## src/rtl/trap_ctrl.sv

```systemverilog
// Trap sequencer for the machine-mode CSR file: picks one exception/interrupt
// cause at retirement, strobes the CSR file, then redirects the PC.
module trap_ctrl #(
    parameter bit VECTORED_EN = 1'b1,
    parameter bit IRQ_EN      = 1'b1
) (
    input  logic        clk,
    input  logic        reset,
    input  logic        instr_valid,
    input  logic [31:0] pc_in,
    input  logic        exc_fetch_misalign,
    input  logic        exc_illegal,
    input  logic        exc_ebreak,
    input  logic        exc_load_misalign,
    input  logic        exc_store_misalign,
    input  logic        exc_ecall,
    input  logic        mret,
    input  logic        irq_ext,
    input  logic        irq_timer,
    input  logic        mstatus_mie,
    input  logic [31:0] mtvec_in,
    input  logic [31:0] mepc_in,
    output logic        trap_enter,
    output logic        trap_exit,
    output logic [31:0] trap_pc,
    output logic [31:0] exception_code,
    output logic        stall,
    output logic        redirect_valid,
    output logic [31:0] redirect_pc
);

    // Handshake: there is no backpressure. Each strobe (trap_enter,
    // trap_exit, redirect_valid) is a single-cycle valid that the CSR file
    // and PC logic are always ready to accept in the cycle it is high.

    typedef enum logic [1:0] {
        RUN      = 2'd0,
        ENTER    = 2'd1,
        EXIT     = 2'd2,
        REDIRECT = 2'd3
    } state_t;

    state_t      state;
    state_t      state_next;

    logic [31:0] code_q;
    logic [31:0] pc_q;
    logic        irq_q;
    logic        mret_q;

    logic        detect;
    logic        irq_hit;
    logic        exc_hit;
    logic        take_trap;
    logic        take_mret;
    logic [31:0] cause;
    logic [31:0] mtvec_base;

    // The low bits of mepc are forced to zero on return.
    logic [1:0]  unused_mepc_bits;
    assign unused_mepc_bits = mepc_in[1:0];

    always_comb begin
        detect    = (state == RUN) && instr_valid;
        irq_hit   = IRQ_EN && mstatus_mie && (irq_ext || irq_timer);
        exc_hit   = exc_fetch_misalign || exc_illegal || exc_ebreak ||
                    exc_ecall || exc_load_misalign || exc_store_misalign;
        take_trap = detect && (irq_hit || exc_hit);
        take_mret = detect && mret && !(irq_hit || exc_hit);
    end

    // Interrupts first, then synchronous exceptions in architectural order.
    always_comb begin
        cause = 32'd0;
        if (irq_hit) begin
            cause = irq_ext ? 32'h8000_000B : 32'h8000_0007;
        end else if (exc_fetch_misalign) begin
            cause = 32'd0;
        end else if (exc_illegal) begin
            cause = 32'd2;
        end else if (exc_ebreak) begin
            cause = 32'd3;
        end else if (exc_ecall) begin
            cause = 32'd11;
        end else if (exc_load_misalign) begin
            cause = 32'd4;
        end else if (exc_store_misalign) begin
            cause = 32'd6;
        end
    end

    always_ff @(posedge clk) begin
        if (reset) begin
            state <= RUN;
        end else begin
            state <= state_next;
        end
    end

    always_comb begin
        state_next = state;
        case (state)
            RUN: begin
                if (take_trap) begin
                    state_next = ENTER;
                end else if (take_mret) begin
                    state_next = EXIT;
                end
            end
            ENTER:    state_next = REDIRECT;
            EXIT:     state_next = REDIRECT;
            REDIRECT: state_next = RUN;
            default:  state_next = RUN;
        endcase
    end

    always_ff @(posedge clk) begin
        if (reset) begin
            code_q <= 32'd0;
            pc_q   <= 32'd0;
            irq_q  <= 1'b0;
            mret_q <= 1'b0;
        end else if (take_trap) begin
            code_q <= cause;
            pc_q   <= pc_in;
            irq_q  <= irq_hit;
            mret_q <= 1'b0;
        end else if (take_mret) begin
            mret_q <= 1'b1;
        end
    end

    always_comb begin
        mtvec_base     = {mtvec_in[31:2], 2'b00};
        trap_enter     = (state == ENTER);
        trap_exit      = (state == EXIT);
        redirect_valid = (state == REDIRECT);
        stall          = (state != RUN) || take_trap || take_mret;
        exception_code = code_q;
        trap_pc        = pc_q;
        redirect_pc    = 32'd0;
        if (state == REDIRECT) begin
            if (mret_q) begin
                redirect_pc = {mepc_in[31:2], 2'b00};
            end else if (VECTORED_EN && irq_q && (mtvec_in[1:0] == 2'b01)) begin
                redirect_pc = mtvec_base + {25'd0, code_q[4:0], 2'b00};
            end else begin
                redirect_pc = mtvec_base;
            end
        end
    end

endmodule
```

## config.mk

```make
export PLATFORM = ihp-sg13g2
export DESIGN_NAME = trap_ctrl
export DESIGN_NICKNAME = d
export VERILOG_FILES = /design/src/rtl/trap_ctrl.sv
export SDC_FILE = /design/constraint.sdc
export NUM_CORES = 1
export LEC_CHECK = 0
export BUFFER_PORTS_ARGS = -buffer_cell sg13g2_buf_2
export CORE_UTILIZATION = 40
export DETAILED_ROUTE_END_ITERATION = 12
export PLACE_DENSITY = 0.74
export SLEW_MARGIN = 20
export SYNTH_ARGS = -nofsm -noshare
export SYNTH_HDL_FRONTEND = slang
export SYNTH_SLANG_ARGS = --single-unit
```

## constraint.sdc

```tcl
create_clock -name clk -period 2.35 [get_ports clk]
set_input_delay 0.47 -clock clk [delete_from_list [all_inputs] [get_ports clk]]
set_output_delay 0.47 -clock clk [all_outputs]
set_load 0.02 [all_outputs]
```

==> results of run 1 <==
cell usage in the layout (no fill, tap or decap), drive strengths merged:
| cell | count |
|---|---|
| nor2 | 19 |
| nor2b | 4 |
| nand3 | 15 |
| or3 | 2 |
| o21ai | 34 |
| or4 | 1 |
| a22oi | 2 |
| a221oi | 2 |
| and4 | 2 |
| xnor2 | 3 |
| xor2 | 26 |
| a21o | 3 |
| tiehi | 40 |
| and3 | 3 |
| nand2 | 79 |
| a21oi | 68 |
| nand4 | 11 |
| nor3 | 4 |
| and2 | 12 |
| buf | 229 |
| nand3b | 1 |
| dfrbpq | 40 |
| nor4 | 2 |
| tielo | 29 |
| inv | 7 |
cell usage after synthesis (2+ instances only):
library cell | instances | share of area [%]
nor2_1 | 19 | 2.7
buf_1 | 51 | 7.1
a221oi_1 | 2 | 0.56
nand4_1 | 11 | 2.3
nor3_1 | 3 | 0.53
inv_1 | 7 | 0.74
a22oi_1 | 2 | 0.42
nand2_1 | 79 | 11
nand3_1 | 15 | 2.6
xnor2_1 | 3 | 0.84
a21oi_1 | 68 | 12
buf_8 | 2 | 0.91
nor4_1 | 2 | 0.42
and4_1 | 2 | 0.56
a21o_1 | 3 | 0.74
and2_1 | 12 | 2.1
o21ai_1 | 34 | 6.0
dfrbpq_1 | 40 | 38
and3_1 | 3 | 0.74
nor2b_1 | 4 | 0.70
xor2_1 | 26 | 7.3
or3_2 | 2 | 0.56
timing repair:
action | in CTS | in global routing
setup buffers | 0 | 6
endpoints found under the setup margin | 0 | 17
resized for setup | 0 | 5
power by group:
part / total [W] / internal, W / switching [W]
Combinational: 0.000401 / 0.000157 / 0.000244
Sequential: 0.00102 / 0.000995 / 0.0000239
Clock: 0.000282 / 0.000140 / 0.000142
layer usage:
metal / vias up / global-route usage [%] / share of wire, % / routed length [um]
Metal1: 1762 / - / - / -
Metal2: 1400 / 20.8 / 50 / 7440
Metal3: 55 / 15.1 / 49 / 7250
Metal4: 0 / 0 / 1.7 / 253
Metal5: - / 0 / 0 / 0
cells by family (layout without fill, tap and decap cells):
family / after synthesis / in the layout / share of synthesized area, %
AOI/OAI and AO/OA: 109 / 109 / 19.6
xor gates and xnor gates: 29 / 29 / 8.13
buffers and inverters: 61 / 236 / 9.07
DFF: 40 / 40 / 37.8
other: 2 / 69 / 0.280
and+or+nand+nor: 155 / 155 / 25.1
layout make-up:
class / count / area [um2]
fill: 742 / 5090
multi-input combinational: 293 / 2740
timing repair buffer: 220 / 1960
sequential: 40 / 1960
tie: 69 / 501
clock buffer: 9 / 131
inverter: 7 / 38.1
state kept, by name, summed over array words and instances (netlist names):
name            cells
exception_code      5
mret_q              1
state               2
trap_pc            32
through the flow:
stage          total power, W  hold slack, ns  utilization [%]  area, um2
4_1_cts               0.00171           0.302             58.4       7250
6_report              0.00170           0.298             59.0       7330
3_3_place_gp          0.00141           0.285             57.3       7120
2_1_floorplan         0.00125           0.290                -       5670
5_1_grt               0.00179           0.318             59.0       7330
3_5_place_dp          0.00142           0.289             57.3       7120
worst max-delay path by stage:
stage	endpoint	from	depth (start not counted)	slack (ns)
2_1_floorplan	redirect_pc[22]	mtvec_in[3]	8	0.31
3_3_place_gp	redirect_pc[9]	mtvec_in[3]	10	0.10
3_5_place_dp	redirect_pc[9]	mtvec_in[3]	10	0.05
4_1_cts	redirect_pc[9]	mtvec_in[3]	10	0.05
5_1_grt	redirect_pc[21]	mtvec_in[3]	10	0.005
6_report	redirect_pc[20]	mtvec_in[3]	10	0.14
worst max-delay path, cell delays in order:
cell	delay, ns
buf_2	0.07
a22oi_1	0.10
or4_1	0.22
a221oi_1	0.15
buf_4	0.16
buf_8	0.09
nand4_1	0.13
xor2_1	0.13
a21oi_1	0.10
buf_2	0.12
==> results.sh, run 1 <==
export IMPL_reg2regPathDepth=7
export IMPL_syn_inst=396
export IMPL_run_status="finished, final reports clean"
export IMPL_final_hold_viol_count=0
export IMPL_die_y_um=149
export IMPL_die_w_um=149
export IMPL_port_buffer_count=177
export IMPL_rows=29
export IMPL_fp_coreArea_um2=12400
export IMPL_grt_max_degree=9
export IMPL_grt_pass1_vias=3414
export IMPL_route_detailed_drc=0
export IMPL_clk_pin_slew_ns=0.04
export IMPL_power_density_nw_per_um2=232
export IMPL_worstPathMaxFanout=8
export IMPL_cts_htree_levels=3
export IMPL_root_buffer="buf_4"
export IMPL_antenna_found_initial=0
export IMPL_worstPathArrival_ns=1.74
export IMPL_initial_core_util_pct=41.7
export IMPL_fin_skew_ns=0.00391
export IMPL_finalNetCount=749
export IMPL_taps=0
export IMPL_drv_slew=0
export IMPL_dp_hpwl_um=12900
export IMPL_post_place_ws_ns=0.0540
export IMPL_grtUsageTotal_pct=8.83
export IMPL_drt_iter0_markers=120
export IMPL_leakagePower_nw=347
export IMPL_min_path_cells=2
export IMPL_peakVddDrop_mv=10.1
export IMPL_overflow=0
export IMPL_viasPerCell=5.04
export IMPL_clk_path_buf_depth=2
export IMPL_cts_tree="built"
export IMPL_final_min_clock_period_ns=2.21
export IMPL_slew_headroom_pct=90.3
export IMPL_drive_gt1_share_pct=30.4
export IMPL_ctsHoldBuffers=0
export IMPL_synth_seq_area_share_pct=37.8
export IMPL_critPathCaptureType="output pin"
export IMPL_fmax_mhz=453
export IMPL_dieArea_um2=22100
export IMPL_syn_area_um2=5180
export IMPL_fin_cells=638
export IMPL_setup_ws_ns=0.143
export IMPL_min_period_over_period_pct=93.9
export IMPL_cp_start_kind="input port"
export IMPL_clkLatencyLatePin_ns=0.22
export IMPL_place_congestion=0.547
export IMPL_wl_per_cell_um=23.4
export IMPL_route_vias_total=3217
export IMPL_r2r_start="state[0]"
export IMPL_io_pins=209
export IMPL_setup_viol=0
export IMPL_hold_class="reg2reg"
export IMPL_crit_required_ns=1.88
export IMPL_ys_flop_type="dfrbpq_1"
export IMPL_place_inst=623
export IMPL_maxCapViolations=0
export IMPL_num_antenna_cells=0
export IMPL_cts_buffers_inserted=9
export IMPL_cts_sinks=40
export IMPL_ys_types=28
export IMPL_min_from="trap_pc[2]"
export IMPL_hold_end="trap_pc[2]"
export IMPL_dr_pass1_iters=4
export IMPL_worst_pin_slew_ns=0.244
export IMPL_ant_nets=0
export IMPL_crit_type="in2out"
export IMPL_fanout_violations=0
export IMPL_reg2reg_to="trap_pc[10]"
export IMPL_grt_first_pass_wirelength_um=22200
export IMPL_r2r_setup_slack_ns=1.01
export IMPL_syn2layout_area_growth_pct=41.4
export IMPL_wl_um=14900
export IMPL_synth_seq_cells=40
export IMPL_tns_ns=0
export IMPL_rsz0062_at_grt="false"
export IMPL_syn_avg_cell_area_um2=13.1
export IMPL_ys_warn_count=1
(Power assumes the default switching activity.)
==> run 2: changes to the inputs <==
--- a/config.mk
+++ b/config.mk
@@ -6,9 +6,11 @@
 export NUM_CORES = 1
 export LEC_CHECK = 0
 export BUFFER_PORTS_ARGS = -buffer_cell sg13g2_buf_2
+export CORE_MARGIN = 18
 export CORE_UTILIZATION = 40
 export DETAILED_ROUTE_END_ITERATION = 12
 export PLACE_DENSITY = 0.74
+export SETUP_SLACK_MARGIN = 0.3
 export SLEW_MARGIN = 20
 export SYNTH_ARGS = -nofsm -noshare
 export SYNTH_HDL_FRONTEND = slang
==> results.sh, run 2 (synthesis results as in run 1) <==
export IMPL_grt_first_pass_wirelength_um=22100
export IMPL_die_y_um=150
export IMPL_cp_cell_sequence="buf_16 -> a22oi_1 -> or4_1 -> a221oi_1 -> buf_4 -> buf_8 -> nand4_1 -> xor2_1 -> a21oi_1 -> buf_2"
export IMPL_critPathCaptureType="output pin"
export IMPL_r2r_setup_slack_ns=1.08
export IMPL_largest_register_ffs=32
export IMPL_placed_cell_area_um2=7130
export IMPL_rsz0062_at_grt="true"
export IMPL_final_hold_viol_count=0
export IMPL_route_detailed_drc=0
export IMPL_taps=0
export IMPL_clkLatencyLatePin_ns=0.23
export IMPL_final_min_clock_period_ns=2.21
export IMPL_maxCapViolations=0
export IMPL_max_stage_delay_ns=0.23
export IMPL_dieArea_um2=22400
export IMPL_place_congestion=0.549
export IMPL_fanout_violations=0
export IMPL_drt_iter0_markers=131
export IMPL_setup_viol=0
export IMPL_final_common_cell="buf_2"
export IMPL_fmax_mhz=454
export IMPL_crit_required_ns=1.88
export IMPL_route_vias_total=3234
export IMPL_r2r_start="state[0]"
export IMPL_fin_skew_ns=0.00490
export IMPL_wl_um=15100
export IMPL_dr_wl_metal4_um=275
export IMPL_clk_path_buf_depth=2
export IMPL_leakagePower_nw=342
export IMPL_finalNetCount=753
export IMPL_dr_pass1_iters=4
export IMPL_viasPerCell=5.04
export IMPL_min_path_cells=2
export IMPL_wl_metal3_um=7170
export IMPL_cp_start_kind="input port"
export IMPL_syn2layout_area_growth_pct=44.9
export IMPL_tns_ns=0
export IMPL_io_pins=209
export IMPL_ctsHoldBuffers=0
export IMPL_drive_gt1_share_pct=32.1
export IMPL_slew_headroom_pct=90.7
export IMPL_rows=29
export IMPL_hold_class="reg2reg"
export IMPL_hold_end="trap_pc[11]"
export IMPL_num_antenna_cells=0
export IMPL_power_density_nw_per_um2=228
export IMPL_wirelength_metal2_um=7690
export IMPL_ant_nets=0
export IMPL_wl_per_cell_um=23.6
export IMPL_place_inst=624
export IMPL_postLayoutCellArea_um2=7510
export IMPL_final_cell_mix="buf_2 (176), nand2_1 (76), a21oi_1 (64)"
export IMPL_cts_sinks=40
export IMPL_cts_htree_levels=3
export IMPL_root_buffer="buf_4"
export IMPL_grt_max_degree=9
export IMPL_overflow=0
export IMPL_reg2reg_to="trap_pc[13]"
export IMPL_worstPathMaxFanout=6
export IMPL_initial_core_util_pct=41.7
export IMPL_run_status="finished, final reports clean"
export IMPL_die_w_um=150
export IMPL_worst_pin_slew_ns=0.234
export IMPL_slowest_stage="or4_1"
export IMPL_grtUsageTotal_pct=8.75
export IMPL_min_period_over_period_pct=93.8
export IMPL_cts_tree="built"
export IMPL_antenna_found_initial=0
export IMPL_drv_slew=0
export IMPL_crit_type="in2out"
export IMPL_grt_pass1_vias=3351
export IMPL_peakVddDrop_mv=5.00
export IMPL_port_buffer_count=177
export IMPL_cts_buffers_inserted=9
export IMPL_clk_pin_slew_ns=0.04
export IMPL_fp_coreArea_um2=12400
export IMPL_fin_cells=642
export IMPL_worstPathArrival_ns=1.74
export IMPL_min_from="trap_pc[11]"
export IMPL_dp_hpwl_um=12900
export IMPL_critPathLaunch="mtvec_in[3]"
export IMPL_reg2regPathDepth=7
run 2: metal layers:
layer	part of all wire, %	GRT usage, %	vias up
Metal1	-	-	1770
Metal2	51	21.3	1410
Metal3	47	14.4	54
Metal4	1.8	0	0
Metal5	0	0	-
run 2: worst max-delay path, delay by kind of cell:
| kind | cells | cell delay (ns) |
|---|---|---|
| xor gates and xnor gates | 1 | 0.14 |
| AOI/OAI and AO/OA | 3 | 0.36 |
| buffers and inverters | 4 | 0.42 |
| and+or+nand+nor | 2 | 0.33 |
run 2: per-stage QoR:
| step | utilization (%) | setup slack (ns) | power (W) | hold slack, ns |
|---|---|---|---|---|
| floorplan | - | 0.307 | 0.00125 | 0.290 |
| global placement | 57.5 | 0.0705 | 0.00141 | 0.285 |
| detailed placement | 57.5 | -0.00641 | 0.00142 | 0.292 |
| CTS | 59.6 | 0.144 | 0.00171 | 0.304 |
| global route | 60.5 | 0.0588 | 0.00179 | 0.322 |
| finish | 60.5 | 0.145 | 0.00171 | 0.298 |
run 2: cell type report:
type / instances / area [um2]
Fill cell: 727 / 4910
Multi-Input combinational cell: 293 / 2770
Timing Repair Buffer: 224 / 2100
Sequential cell: 40 / 1960
Tie cell: 69 / 501
Clock buffer: 9 / 131
Inverter: 7 / 38.1
run 2: worst max path at each step:
stage / depth (start not counted) / endpoint / slack [ns]
final: 10 / redirect_pc[9] / 0.14
after global routing: 10 / redirect_pc[21] / 0.06
after CTS: 10 / redirect_pc[21] / 0.14
after detailed placement: 10 / redirect_pc[16] / -0.006
after global placement: 10 / redirect_pc[9] / 0.07
after floorplan: 8 / redirect_pc[22] / 0.31
run 2: where the power goes:
part / internal (W) / switching (W)
registers: 0.000995 / 0.0000230
logic: 0.000162 / 0.000245
clock network: 0.000140 / 0.000144
total: 0.00130 / 0.000412
run 2: what timing repair did:
action                                  4_1_cts  5_1_grt
setup buffers                                 4        5
resized for setup                            15        9
pin swaps                                    42       15
endpoints found under the setup margin       25       25
==> run 3: changes to the inputs <==
--- a/config.mk
+++ b/config.mk
@@ -5,6 +5,7 @@
 export SDC_FILE = /design/constraint.sdc
 export NUM_CORES = 1
 export LEC_CHECK = 0
+export ABC_AREA = 1
 export BUFFER_PORTS_ARGS = -buffer_cell sg13g2_buf_2
 export CORE_MARGIN = 18
 export CORE_UTILIZATION = 40
==> results.sh, run 3 <==
export IMPL_run_status="finished with violations"
export IMPL_violations="negative setup slack"
export IMPL_critPathBufInv=23
export IMPL_antenna_found_initial=0
export IMPL_taps=0
export IMPL_setup_viol=25
export IMPL_final_min_clock_period_ns=3.18
export IMPL_drv_slew=0
export IMPL_place_inst=666
export IMPL_ys_types=27
export IMPL_critPathCaptureType="output pin"
export IMPL_root_buffer="buf_4"
export IMPL_dr_pass1_iters=4
export IMPL_io_pins=209
export IMPL_worstPathArrival_ns=2.71
export IMPL_grt_pass1_vias=3663
export IMPL_dieArea_um2=22200
export IMPL_place_congestion=0.583
export IMPL_rsz0062_at_grt="true"
export IMPL_ys_warn_count=1
export IMPL_fill_cells=590
export IMPL_wirelength_metal2_um=9230
export IMPL_rows=29
export IMPL_fanout_violations=0
export IMPL_die_w_um=149
export IMPL_r2r_start="state[1]"
export IMPL_grt_max_degree=9
export IMPL_finalNetCount=849
export IMPL_fmax_mhz=314
export IMPL_yosysTopAreaCell="dfrbpq_1"
export IMPL_ys_flop_type="dfrbpq_1"
export IMPL_final_cell_mix="buf_2 (186), buf_1 (86), o21ai_1 (64)"
export IMPL_syn_avg_cell_area_um2=12.5
export IMPL_peakVddDrop_mv=7.83
export IMPL_viasPerCell=5.19
export IMPL_initial_core_util_pct=41.4
export IMPL_leakagePower_nw=308
export IMPL_setup_ws_ns=-0.834
export IMPL_min_period_over_period_pct=136
export IMPL_cts_tree="built"
export IMPL_cts_buffers_inserted=9
export IMPL_clkLatencyLatePin_ns=0.22
export IMPL_overflow=0
export IMPL_cts_sinks=40
export IMPL_post_place_ws_ns=-0.560
export IMPL_power_w=0.00255
export IMPL_cts_htree_levels=3
export IMPL_synth_seq_cells=40
export IMPL_num_antenna_cells=0
export IMPL_grt_first_pass_wirelength_um=24300
export IMPL_fin_cells=738
export IMPL_route_detailed_drc=0
export IMPL_wl_metal3_um=7760
export IMPL_wl_um=18300
export IMPL_power_density_nw_per_um2=296
export IMPL_crit_required_ns=1.88
export IMPL_r2r_setup_slack_ns=0.97
export IMPL_cp_start_kind="input port"
export IMPL_die_y_um=149
export IMPL_crit_type="in2out"
export IMPL_port_buffer_count=177
export IMPL_path_delay_family="buffers and inverters"
export IMPL_slowest_stage="nand3_1"
export IMPL_drt_iter0_markers=306
export IMPL_fin_skew_ns=0.00231
export IMPL_final_hold_viol_count=0
export IMPL_hold_class="reg2reg"
export IMPL_max_stage_delay_ns=0.11
export IMPL_drive_gt1_share_pct=37.4
export IMPL_ctsHoldBuffers=0
export IMPL_worst_pin_slew_ns=0.265
export IMPL_synth_seq_area_share_pct=38.3
export IMPL_maxCapViolations=0
export IMPL_syn2layout_area_growth_pct=68.4
export IMPL_clk_pin_slew_ns=0.04
export IMPL_cp_common_cell="buf_2"
export IMPL_min_from="trap_pc[14]"
export IMPL_dr_wl_metal4_um=1260
export IMPL_fp_coreArea_um2=12400
export IMPL_syn_area_um2=5120
export IMPL_synth_top_area_share_pct=38.3
export IMPL_slew_headroom_pct=89.4
export IMPL_final_common_cell="buf_2"
export IMPL_synth_most_common_cell="a21oi_1"
export IMPL_synth_top_cells_by_count="a21oi_1 (77), o21ai_1 (64), inv_1 (58)"
export IMPL_clk_path_buf_depth=2
export IMPL_wl_per_cell_um=24.7
export IMPL_critPathLaunch="mtvec_in[3]"
export IMPL_largest_register_ffs=32
export IMPL_syn_inst=410
export IMPL_ant_nets=0
export IMPL_dp_hpwl_um=13400
export IMPL_grtUsageTotal_pct=9.70
export IMPL_route_vias_total=3827
export IMPL_synth_area_top_cells="dfrbpq_1 (38%), a21oi_1 (14%), o21ai_1 (11%), buf_1 (7.2%), inv_1 (6.2%)"
export IMPL_worstPathMaxFanout=3
-- run 3: changes by cell type after synthesis, sizes merged, moves of 10 or more --
cell,previous run,this run
and2,12,2
inv,7,58
nand2,79,28
o21ai,34,64
xnor2,3,17
xor2,26,6
-- run 3: cell type report --
type | instances | area, um2 | share of cell area (%)
repair buffers | 303 | 3080 | 35.7
multi-input cells | 259 | 2640 | 30.6
flip-flops and latches | 40 | 1960 | 22.7
tie cells | 69 | 501 | 5.81
inverters | 58 | 319 | 3.70
clock buffers | 9 | 131 | 1.51
-- run 3: cells by family after synthesis --
kind of cell / after synthesis / share of synthesized area [%]
XOR/XNOR: 23 / 6.52
AO/OA/AOI/OAI: 142 / 25.3
buffers and inverters: 109 / 13.4
AND/OR/NAND/NOR: 94 / 16.3
other: 2 / 0.283
flip-flops: 40 / 38.3
-- run 3: final timing paths --
kind	endpoint	cells after the start
worst min-delay path	trap_pc[14]	2
worst min register to register	trap_pc[14]	2
worst max-delay path	redirect_pc[6]	30
worst max register to register	trap_pc[2]	8
-- run 3: worst min-delay path, stage by stage (launching register included) --
cell and delay (ns):
dfrbpq_1 0.18, inv_1 0.03, a21oi_1 0.05
-- run 3: power breakdown --
| part | internal, W | total [W] | switching, W |
|---|---|---|---|
| Sequential | 0.00115 | 0.00121 | 0.0000582 |
| Clock | 0.000140 | 0.000284 | 0.000144 |
| Combinational | 0.000455 | 0.00106 | 0.000604 |
| Total | 0.00174 | 0.00255 | 0.000805 |
-- run 3: repair_timing --
action / 4_1_cts / 5_1_grt
endpoints found under the setup margin: 21 / 28
setup buffers: 48 / 15
pin swaps: 5 / 8
endpoints found under the hold margin: 0 / 0
gates resized for setup: 29 / 54
-- run 3: layer usage --
| layer | up-vias | track usage (%) | part of all wire, % |
|---|---|---|---|
| Metal1 | 1931 | - | - |
| Metal2 | 1704 | 24.4 | 51 |
| Metal3 | 190 | 15.0 | 43 |
| Metal4 | 2 | 0.500 | 6.9 |
| Metal5 | - | 0 | 0.016 |
-- run 3: through the flow --
stage | TNS (ns) | utilization, % | hold WS [ns] | cell area (um2)
after floorplan | -5.11 | - | 0.287 | 5700
after global placement | -4.58 | 59.8 | 0.274 | 7390
after detailed placement | -5.97 | 59.8 | 0.279 | 7390
after CTS | -5.96 | 66.0 | 0.291 | 8160
after global routing | -16.60 | 69.7 | 0.306 | 8620
final | -13.35 | 69.7 | 0.286 | 8620
